===== src/rtl/div_seq_pkg.sv =====
// rtl/div_seq_pkg.sv - shared state encoding and default width for the sequential divider
package div_seq_pkg;
    localparam int DIV_WIDTH = 32;

    typedef enum logic [1:0] {
        ST_IDLE = 2'b00,
        ST_CALC = 2'b01,
        ST_DONE = 2'b10
    } state_t;
endpackage


===== src/rtl/div_seq_sub_stage.sv =====
// rtl/div_seq_sub_stage.sv - combinational W-bit subtractor a + ~b + 1 with split sign bit
module sub_stage #(
    parameter int W = 33
) (
    input  logic [W-1:0] a,
    input  logic [W-1:0] b,
    output logic [W-2:0] diff,
    output logic         sign
);
    logic [W-1:0] full;

    assign full = a + ~b + {{(W-1){1'b0}}, 1'b1};
    assign diff = full[W-2:0];
    assign sign = full[W-1];
endmodule


===== src/rtl/div_seq.sv =====
// rtl/div_seq.sv - restoring unsigned divider, one quotient bit per clock, MSB first
module div_seq
    import div_seq_pkg::*;
#(
    parameter int WIDTH = DIV_WIDTH
) (
    input  logic             clk,
    input  logic             rst_n,
    input  logic             start,
    input  logic [WIDTH-1:0] dividend,
    input  logic [WIDTH-1:0] divisor,
    output logic             busy,
    output logic             done,
    output logic [WIDTH-1:0] quotient,
    output logic [WIDTH-1:0] remainder,
    output logic             div_by_zero
);
    localparam int CW = $clog2(WIDTH + 1);
    localparam logic [CW-1:0] LAST = CW'(WIDTH - 1);

    state_t           state_q, state_d;
    logic [CW-1:0]    cnt_q, cnt_d;
    logic [WIDTH-1:0] rem_q, rem_d;
    logic [WIDTH-1:0] dvd_q, dvd_d;
    logic [WIDTH-1:0] dvs_q, dvs_d;
    logic             dbz_q, dbz_d;
    logic             busy_q, busy_d;
    logic             done_q, done_d;

    logic [WIDTH-1:0] sub_diff;
    logic             sub_sign;

    // dvd_q doubles as the working dividend and the quotient being shifted in
    sub_stage #(.W(WIDTH + 1)) u_sub (
        .a    ({rem_q, dvd_q[WIDTH-1]}),
        .b    ({1'b0, dvs_q}),
        .diff (sub_diff),
        .sign (sub_sign)
    );

    always_comb begin
        state_d = state_q;
        cnt_d   = cnt_q;
        rem_d   = rem_q;
        dvd_d   = dvd_q;
        dvs_d   = dvs_q;
        dbz_d   = dbz_q;
        busy_d  = busy_q;
        done_d  = 1'b0;
        case (state_q)
            ST_IDLE: begin
                if (start) begin
                    state_d = ST_CALC;
                    cnt_d   = '0;
                    rem_d   = '0;
                    dvd_d   = dividend;
                    dvs_d   = divisor;
                    dbz_d   = 1'b0;
                    busy_d  = 1'b1;
                end
            end
            ST_CALC: begin
                if (dvs_q == '0) begin
                    state_d = ST_DONE;
                    dvd_d   = '1;
                    rem_d   = dvd_q;
                    dbz_d   = 1'b1;
                    done_d  = 1'b1;
                end else begin
                    rem_d = sub_sign ? {rem_q[WIDTH-2:0], dvd_q[WIDTH-1]} : sub_diff;
                    dvd_d = {dvd_q[WIDTH-2:0], ~sub_sign};
                    cnt_d = cnt_q + CW'(1);
                    if (cnt_q == LAST) begin
                        state_d = ST_DONE;
                        done_d  = 1'b1;
                    end
                end
            end
            ST_DONE: begin
                state_d = ST_IDLE;
                busy_d  = 1'b0;
            end
            default: begin
                state_d = ST_IDLE;
                busy_d  = 1'b0;
            end
        endcase
    end

    always_ff @(posedge clk or negedge rst_n) begin
        if (!rst_n) begin
            state_q <= ST_IDLE;
            cnt_q   <= '0;
            rem_q   <= '0;
            dvd_q   <= '0;
            dvs_q   <= '0;
            dbz_q   <= 1'b0;
            busy_q  <= 1'b0;
            done_q  <= 1'b0;
        end else begin
            state_q <= state_d;
            cnt_q   <= cnt_d;
            rem_q   <= rem_d;
            dvd_q   <= dvd_d;
            dvs_q   <= dvs_d;
            dbz_q   <= dbz_d;
            busy_q  <= busy_d;
            done_q  <= done_d;
        end
    end

    assign busy        = busy_q;
    assign done        = done_q;
    assign quotient    = dvd_q;
    assign remainder   = rem_q;
    assign div_by_zero = dbz_q;
endmodule


===== config.mk =====
export PLATFORM = ihp-sg13g2
export DESIGN_NAME = div_seq
export DESIGN_NICKNAME = d
export VERILOG_FILES = /design/src/rtl/div_seq_pkg.sv /design/src/rtl/div_seq_sub_stage.sv /design/src/rtl/div_seq.sv
export SDC_FILE = /design/constraint.sdc
export NUM_CORES = 1
export LEC_CHECK = 0
export ABC_AREA = 1
export BUFFER_PORTS_ARGS = -buffer_cell sg13g2_buf_1
export CORE_MARGIN = 20
export CORE_UTILIZATION = 35
export DETAILED_ROUTE_END_ITERATION = 12
export RECOVER_POWER = 100
export SETUP_SLACK_MARGIN = 0.15
export SLEW_MARGIN = 30
export SYNTH_ARGS = -nofsm -noshare
export SYNTH_HDL_FRONTEND = slang
export SYNTH_HIERARCHICAL = 1
export SYNTH_SLANG_ARGS = --single-unit

===== constraint.sdc =====
create_clock -name clk -period 3.8 [get_ports clk]
set_clock_uncertainty 0.1 [all_clocks]
set_input_delay 0 -clock clk [delete_from_list [all_inputs] [get_ports clk]]
set_output_delay 0 -clock clk [all_outputs]
set_load 0.03 [all_outputs]

==> results of run 1 <==
-- routing by layer --
layer / part of all wire / vias to the layer above / wire (um)
Metal5: 0 / - / 0
Metal1: - / 3628 / -
Metal4: 0.019 / 0 / 552
Metal2: 0.52 / 2973 / 15070
Metal3: 0.46 / 82 / 13500
-- per-stage QoR --
stage	area (um2)	worst slack [ps]	total power (W)	hold slack [ps]
3_5_place_dp	14120	662.6	0.004516	85.85
2_1_floorplan	13220	1011	0.003949	-2.992
5_1_grt	15900	147.9	0.005846	120.3
4_1_cts	15990	637.4	0.005557	115.5
3_3_place_gp	14120	727.5	0.004492	90.70
6_report	15900	608.4	0.005495	145.8
-- synthesized netlist by cell type --
cell type / number
nand2_1: 209
inv_1: 119
dfrbpq_1: 107
a21oi_1: 85
nand3_1: 83
nand2_2: 52
nor2_1: 49
nor2b_1: 45
nand2b_2: 30
nor2_2: 30
mux2_1: 28
buf_1: 23
xnor2_1: 22
nand2b_1: 20
o21ai_1: 15
xor2_1: 12
buf_2: 9
inv_2: 9
buf_16: 6
nor3_1: 6
and2_1: 5
a22oi_1: 3
a221oi_1: 2
buf_4: 2
inv_4: 2
nor2b_2: 2
buf_8: 1
nand3b_1: 1
nor4_1: 1
tielo: 1
-- worst paths after layout --
check / endpoint / slack (ps) / cells past startpoint
worst min register to register: busy / 200 / 2
max in group asynchronous: remainder[30] / 2470 / 5
worst max-delay path: remainder[17] / 610 / 35
worst max register to register: remainder[17] / 610 / 35
worst min-delay path: dvs_q[10] / 150 / 4
min in group asynchronous: cnt_q[2] / 330 / 2
-- layout make-up --
| cell class | count | area share |
|---|---|---|
| inverter | 130 | 0.04611 |
| timing repair buffer | 270 | 0.1615 |
| clock inverter | 5 | 0.001712 |
| multi-input combinational | 700 | 0.4134 |
| tie | 1 | 0.0004565 |
| clock buffer | 17 | 0.04714 |
| sequential | 107 | 0.3297 |
-- power by group through the flow --
stage / logic, W / clock network, W / registers [W]
4_1_cts: 0.00230 / 0.000995 / 0.00226
3_5_place_dp: 0.00224 / 0 / 0.00227
2_1_floorplan: 0.00145 / 0 / 0.00250
5_1_grt: 0.00251 / 0.00103 / 0.00230
3_3_place_gp: 0.00222 / 0 / 0.00227
6_report: 0.00226 / 0.000979 / 0.00226
-- critical path: cells and delay by family, from the launching register on --
kind / cells / cell delay [ps]
AND/OR/NAND/NOR: 29 / 1980
AO/OA/AOI/OAI: 3 / 340
buffers and inverters: 3 / 410
flip-flops: 1 / 240
-- cells by family after synthesis --
group | after synthesis | synth area share
other | 1 | 0.0005490
muxes | 28 | 0.03843
and+or+nand+nor | 533 | 0.3549
DFF | 107 | 0.3965
AOI/OAI and AO/OA | 105 | 0.07328
buffers and inverters | 171 | 0.09896
xor gates and xnor gates | 34 | 0.03733
-- what timing repair did --
item | 4_1_cts | 5_1_grt
hold endpoints to repair | 69 | 0
hold buffers | 67 | 0
resized for setup | 0 | 0
-- registers in the layout (all words and copies together), names as in the netlist --
register	count
dvs_q	32
quotient	32
remainder	32
cnt_q	6
state_q	2
busy	1
div_by_zero	1
done	1
==> results.cfg, run 1 <==
[placed_design]
dp_cells = 1141
place_congestion = 0.5452
numPortBuffers = 133
dpl.hpwl_mm = 22.99

[synth]
synth.area.top_cells = dfrbpq_1, nand2_1, a21oi_1
ys_ff_latch = 107
syn_avg_cell_area_um2 = 13.50
yosys.area.top_type = dfrbpq_1
syn_inst = 979
synth.top_cell.area_share = 0.3965
seq_area_frac_synth = 0.3965
synth_nets = 1046
yosys_warnings = 4
synth_area_um2 = 13220
ys_types = 30

[clock_network]
cts_buffer_depth = 2
cts_max_level = 4
numCtsBuffers = 17
clockRootBuffer = buf_8
clock_latency_ps = 310
cts_tree = built
clock-sinks = 107
clkTransAtPathRegs_ps = 30
postCtsSetupBuffers = 0

[detailed_routing]
drt-pass1-iter-count = 4
wirelength_mm = 29.12
vias = 6683
remaining_drc_errors = 0
drtIter0Drc = 283
ant_nets = 0
vias_per_cell = 5.433
wire_per_inst_um = 23.68

[floorplanning]
coreArea_um2 = 36650
dieArea_um2 = 54920
fp.dieH_um = 234.3
rows = 50
initial_core_util = 0.3607
die_x_um = 234.3
io_pins = 134
nWellTaps = 0

[critical_path]
cpPeakStageDelay_ps = 240
crit_path_start_kind = flip-flop
crit_top_cell = nand2_1
path_max_fanout = 7
path_class = flip-flop to flip-flop
rr_startpoint = quotient[31]
critPathSlowestCell = dfrbpq_1
critPathCaptureType = flip-flop
crit_arrival_ps = 3270
required_ps = 3880
crit_start = quotient[31]

[sta]
drv_slew = 0
final_hold_viol_count = 0
fin_tns_setup_ps = 0
worst_pin_slew_ps = 522.4
setup_viol = 0
drv_fanout = 1
fin_crit_ps = 3192
rsz0062_at_grt = no
period_share = 0.8399
slew_headroom = 0.7916
fmaxAchievable_mhz = 313.3

[hold_path]
hp-class = input port to flip-flop
hp-start = divisor[10]

[global_routing]
grtUsagemetal4 = 0
top_usage_layer = Metal2
grt_pass1_vias = 6946
grt_usage = 0.07103
grt-ovfl-total = 0
use_metal3 = 0.1190
metal2_usage = 0.1704
grt_pass1_wl_mm = 45.14
grt_max_degree = 17
antenna_found_initial = 0

[pwr]
p_leak_nw = 1391
power_frac_clock = 0.178
pwr-share-seq = 0.411
p_switching_w = 0.001815
pwr_density_cell_nw_per_um2 = 345.7
p_int_w = 0.003679
combPwrFrac = 0.411
irDropWorstVdd_mv = 4.816
p_sw_frac = 0.3303

[job]
cap_violations = 0

[run_status]
status = finished with violations
violations = fanout limit

[layout]
synthToLayoutAreaGrowth_pct = 20.26
multi_input_area_um2 = 6572
seq_area_um2 = 5242
layoutNonFillerInstCount = 1230
drive_above_1_share = 0.09431
fin_util = 0.4338
nets = 1294
layout_commonest_cell = nand2_1
num_antenna_cells = 0
layout_common_cells = nand2_1, buf_1, inv_1, dfrbpq_1, a21oi_1
fillers = 2273
Power figures use the tool's default switching activity.
==> run 2, diff against run 1 <==
Clock period 3.8 ns to 3 ns, I/O delays scaled along.
==> run 2 against run 1 <==
Compared with the run above: die area unchanged; routed wire length up 1.5%; critical path depth unchanged; total power up 37%; via count up 1.7%; the flow still finishes with violations (fanout limit); cell area up 4.6%.
==> results.cfg, run 2 (synthesis gave the netlist of run 1 again) <==
[detailed_routing]
dr_wl_metal3_mm = 13.42
wl_metal4_um = 576
top_layer_used = Metal4
remaining_drc_errors = 0
wire_per_inst_um = 23.30
wirelength_mm = 29.57
drtIter0Drc = 287
vias_per_cell = 5.355
drt-pass1-iter-count = 5
wl_metal2_mm = 15.57
ant_nets = 0
vias = 6795

[layout]
nets = 1333
synthToLayoutAreaGrowth_pct = 25.76
layoutNonFillerInstCount = 1269
fillers = 2212
drive_above_1_share = 0.1458
seq_area_um2 = 5245
num_antenna_cells = 0
multi_input_area_um2 = 6773
layout_commonest_cell = buf_1
layout_common_cells = buf_1, nand2_1, inv_1, dfrbpq_1, nand3_1

[sta]
setup_viol = 0
fmaxAchievable_mhz = 350.6
period_share = 0.9508
rsz0062_at_grt = yes
worst_pin_slew_ps = 321.5
drv_fanout = 1
fin_tns_setup_ps = 0
final_hold_viol_count = 0
fin_ws_ps = 147.5
hold_ws_ps = 144.6
slew_headroom = 0.8718
fin_crit_ps = 2852
drv_slew = 0

[placed_design]
dp_slack_ps = -46.96
dp_cells = 1151
numPortBuffers = 133
place_congestion = 0.5538
dpl.hpwl_mm = 22.96

[critical_path]
crit_top_cell = nand2_2
path_class = flip-flop to flip-flop
crit_path_start_kind = flip-flop
timing.rr.end = remainder[11]
crit_arrival_ps = 2930
critPathCaptureType = flip-flop
critPathSlowestCell = dfrbpq_2
r2r_setup_slack_ps = 150
ff2ff_path_depth = 35
cpPeakStageDelay_ps = 190
required_ps = 3080
path_max_fanout = 7
rr_startpoint = dvs_q[0]

[floorplanning]
dieArea_um2 = 54920
die_x_um = 234.3
rows = 50
fp.dieH_um = 234.3
coreArea_um2 = 36650
initial_core_util = 0.3607
io_pins = 134
nWellTaps = 0

[global_routing]
grt_pass1_vias = 6873
grt-ovfl-total = 0
grt_max_degree = 17
antenna_found_initial = 0
grt_usage = 0.07076
grt_pass1_wl_mm = 45.24

[clock_network]
cts_buffer_depth = 2
cts_max_level = 4
clkTransAtPathRegs_ps = 30
clock-sinks = 107
cts_tree = built
numCtsBuffers = 17
clockRootBuffer = buf_8
clock_latency_ps = 300

[job]
cap_violations = 0

[hold_path]
hp-start = divisor[12]
hp-class = input port to flip-flop
min_to = dvs_q[12]
whs_path_depth = 4

[pwr]
p_total_w = 0.007553
pwr_density_cell_nw_per_um2 = 454.3
p_leak_nw = 1363
irDropWorstVdd_mv = 10.98

[run_status]
status = finished with violations
violations = fanout limit
-- run 2: worst max-delay path by stage --
stage,startpoint,endpoint,depth (start not counted)
2_1_floorplan,quotient[31],remainder[5],34
3_3_place_gp,remainder[0],remainder[4],34
3_5_place_dp,remainder[0],remainder[5],34
4_1_cts,remainder[0],remainder[13],34
5_1_grt,dvs_q[0],remainder[11],35
6_report,dvs_q[0],remainder[11],35
-- run 2: worst max-delay path: cells and delay by family (launching register included) --
family                 cells  cell delay (ps)
AOI/OAI and AO/OA          3              360
DFF                        1              190
buffers and inverters      3              220
and+or+nand+nor           29             1860
-- run 2: what timing repair did --
| item | CTS | global route |
|---|---|---|
| hold buffers | 67 | 0 |
| setup buffers | 3 | 26 |
| endpoints found under the hold margin | 69 | 0 |
| pin swaps | 1 | 9 |
| endpoints found under the setup margin | 33 | 33 |
| gates resized for setup | 7 | 48 |
-- run 2: final cells by class --
type                    count  area share
multi-input cells         700      0.4074
flip-flops and latches    107      0.3155
repair buffers            309      0.1857
clock buffers              17     0.04507
inverters                 130     0.04420
clock inverters             5    0.001637
tie cells                   1   0.0004365
-- run 2: through the flow --
step,instance area (um2),utilization
final,16630,0.4536
after global routing,16630,0.4536
after CTS,16140,0.4403
after detailed placement,14220,0.3880
after global placement,14220,0.3880
after floorplan,13220,-
-- run 2: routing by layer --
metal | global-route usage | up-vias
Metal1 | - | 3704
Metal2 | 0.1702 | 2982
Metal3 | 0.1177 | 109
Metal4 | 0.0006389 | 0
Metal5 | 0 | -
-- run 2: report_power, final --
| part | internal [W] | switching [W] | total (W) |
|---|---|---|---|
| Clock | 0.000804 | 0.000415 | 0.00122 |
| Combinational | 0.00175 | 0.00172 | 0.00348 |
| Sequential | 0.00255 | 0.000308 | 0.00286 |
| Total | 0.00510 | 0.00245 | 0.00755 |
==> run 3, diff against run 2 <==
Settings changed: CORE_ASPECT_RATIO from default to 1.75.
==> run 3 against run 2 <==
Compared with the run above: the flow finishes with violations (hold timing, fanout limit); cell area shrank 1.1%; sequential power is essentially flat; first-iteration DRC count grew 14%; total power shrank 1.6%; sequential share of layout area grew 0.37 points; routed wire length grew 2.2%; combinational power shrank 4%; flip-flop and latch count is the same; die area grew 1.1%; critical endpoint is now remainder[27].
==> results.cfg, run 3 (synthesis gave the netlist of run 1 again) <==
[run_status]
status = finished with violations
violations = hold timing, fanout limit

[sta]
slew_headroom = 0.8501
worst_pin_slew_ps = 375.9
period_share = 0.9208
drv_fanout = 1
hold_ws_ps = -35.87
drv_slew = 0
final_hold_viol_count = 1
fin_tns_setup_ps = 0
fin_crit_ps = 2762
fmaxAchievable_mhz = 362.0
rsz0062_at_grt = yes
setup_viol = 0

[global_routing]
grt_max_degree = 17
grt_usage = 0.07284
grt-ovfl-total = 0
grt_pass1_vias = 6742
antenna_found_initial = 0
grt_pass1_wl_mm = 45.89

[detailed_routing]
remaining_drc_errors = 0
drtIter0Drc = 327
vias = 6818
vias_per_cell = 5.459
wirelength_mm = 30.21
ant_nets = 0
wire_per_inst_um = 24.19
drt-pass1-iter-count = 4

[clock_network]
clock_latency_ps = 300
clkTransAtPathRegs_ps = 30
clock-sinks = 107
cts_buffer_depth = 2
cts_max_level = 4
numCtsBuffers = 17
clockRootBuffer = buf_8
cts_tree = built

[placed_design]
dpl.hpwl_mm = 23.76
dp_cells = 1150
place_congestion = 0.5243
numPortBuffers = 133
place_area_um2 = 14210

[hold_path]
hp-class = input port to flip-flop
hp-start = start
min_to = busy
whs_path_depth = 3

[layout]
layoutNonFillerInstCount = 1249
layout_commonest_cell = buf_1
layout_common_cells = buf_1, nand2_1, inv_1, dfrbpq_1, nand3_1
num_antenna_cells = 0
nets = 1313
fillers = 2302
synthToLayoutAreaGrowth_pct = 24.35
drive_above_1_share = 0.1417
fin_area_um2 = 16440
seq_area_um2 = 5247
multi_input_area_um2 = 6740

[critical_path]
timing.rr.end = remainder[27]
path_max_fanout = 8
crit_top_cell = nand2_2
crit_arrival_ps = 2840
path_class = flip-flop to flip-flop
cpPeakStageDelay_ps = 200
ff2ff_path_depth = 35
required_ps = 3080
critPathCaptureType = flip-flop
crit_path_start_kind = flip-flop
r2r_setup_slack_ps = 240
rr_startpoint = dvs_q[1]
critPathSlowestCell = dfrbpq_2

[floorplanning]
coreArea_um2 = 37080
dieArea_um2 = 55530
rows = 67
io_pins = 134
die_x_um = 186.9
initial_core_util = 0.3565
nWellTaps = 0
fp.dieH_um = 297.1

[pwr]
p_leak_nw = 1391
irDropWorstVdd_mv = 6.380
pwr_density_cell_nw_per_um2 = 451.9

[job]
cap_violations = 0
==> run 3: cell count changes in the layout (fill, tap and decap cells not counted), moves of 2 or more <==
cell,previous run,this run
buf_8,13,8
nor2b_2,16,11
nor2b_1,31,36
dlygate4sd3_1,67,65
buf_1,227,210
buf_16,17,19
==> run 3: area by class of cell <==
cell class / count / share of cell area
Multi-Input combinational cell: 700 / 0.4100
Clock buffer: 17 / 0.04558
Inverter: 130 / 0.04492
Timing Repair Buffer: 289 / 0.1781
Tie cell: 1 / 0.0004415
Clock inverter: 5 / 0.001656
Sequential cell: 107 / 0.3192
==> run 3: stage by stage <==
step           hold slack, ps    util  setup WS (ps)  total power, W
2_1_floorplan          -2.992       -          211.2        0.005002
3_3_place_gp            92.74  0.3833          111.5        0.005745
3_5_place_dp            87.24  0.3833          60.07        0.005774
4_1_cts                 2.096  0.4334          153.1        0.007089
5_1_grt                 17.70  0.4434         -24.51        0.007869
6_report               -35.87  0.4434          237.6        0.007429
==> run 3: where the power goes <==
group	total, W	switching [W]	internal [W]
Clock	0.00123	0.000428	0.000804
Sequential	0.00285	0.000300	0.00255
Combinational	0.00335	0.00168	0.00166
==> run 3: timing repair <==
item	CTS	global route
hold buffers	65	0
setup endpoints to repair	25	33
setup buffers	1	11
cloned	0	0
pin swaps	1	5
hold endpoints to repair	65	0
gates resized for setup	4	45
==> run 3: how the worst max path moves through the flow <==
stage            startpoint             to  cells after the start
2_1_floorplan  quotient[31]   remainder[5]                     34
3_5_place_dp   remainder[0]   remainder[3]                     34
5_1_grt            dvs_q[1]  remainder[19]                     35
3_3_place_gp   remainder[0]   remainder[3]                     34
6_report           dvs_q[1]  remainder[27]                     35
4_1_cts        remainder[0]   remainder[9]                     34
==> run 3: worst max-delay path, delay by kind of cell (launching register included) <==
kind,cells,cell delay [ps]
flip-flops,1,200
buffers and inverters,3,250
AND/OR/NAND/NOR,29,1810
AO/OA/AOI/OAI,3,300
==> run 3: metal layers <==
metal   part of all wire  track usage  vias to the layer above  wire, um
Metal3              0.38      0.09995                      112     11620
Metal2              0.59       0.2007                     3039     17670
Metal1                 -            -                     3667         -
Metal5                 0            0                        -         0
Metal4             0.030            0                        0       911
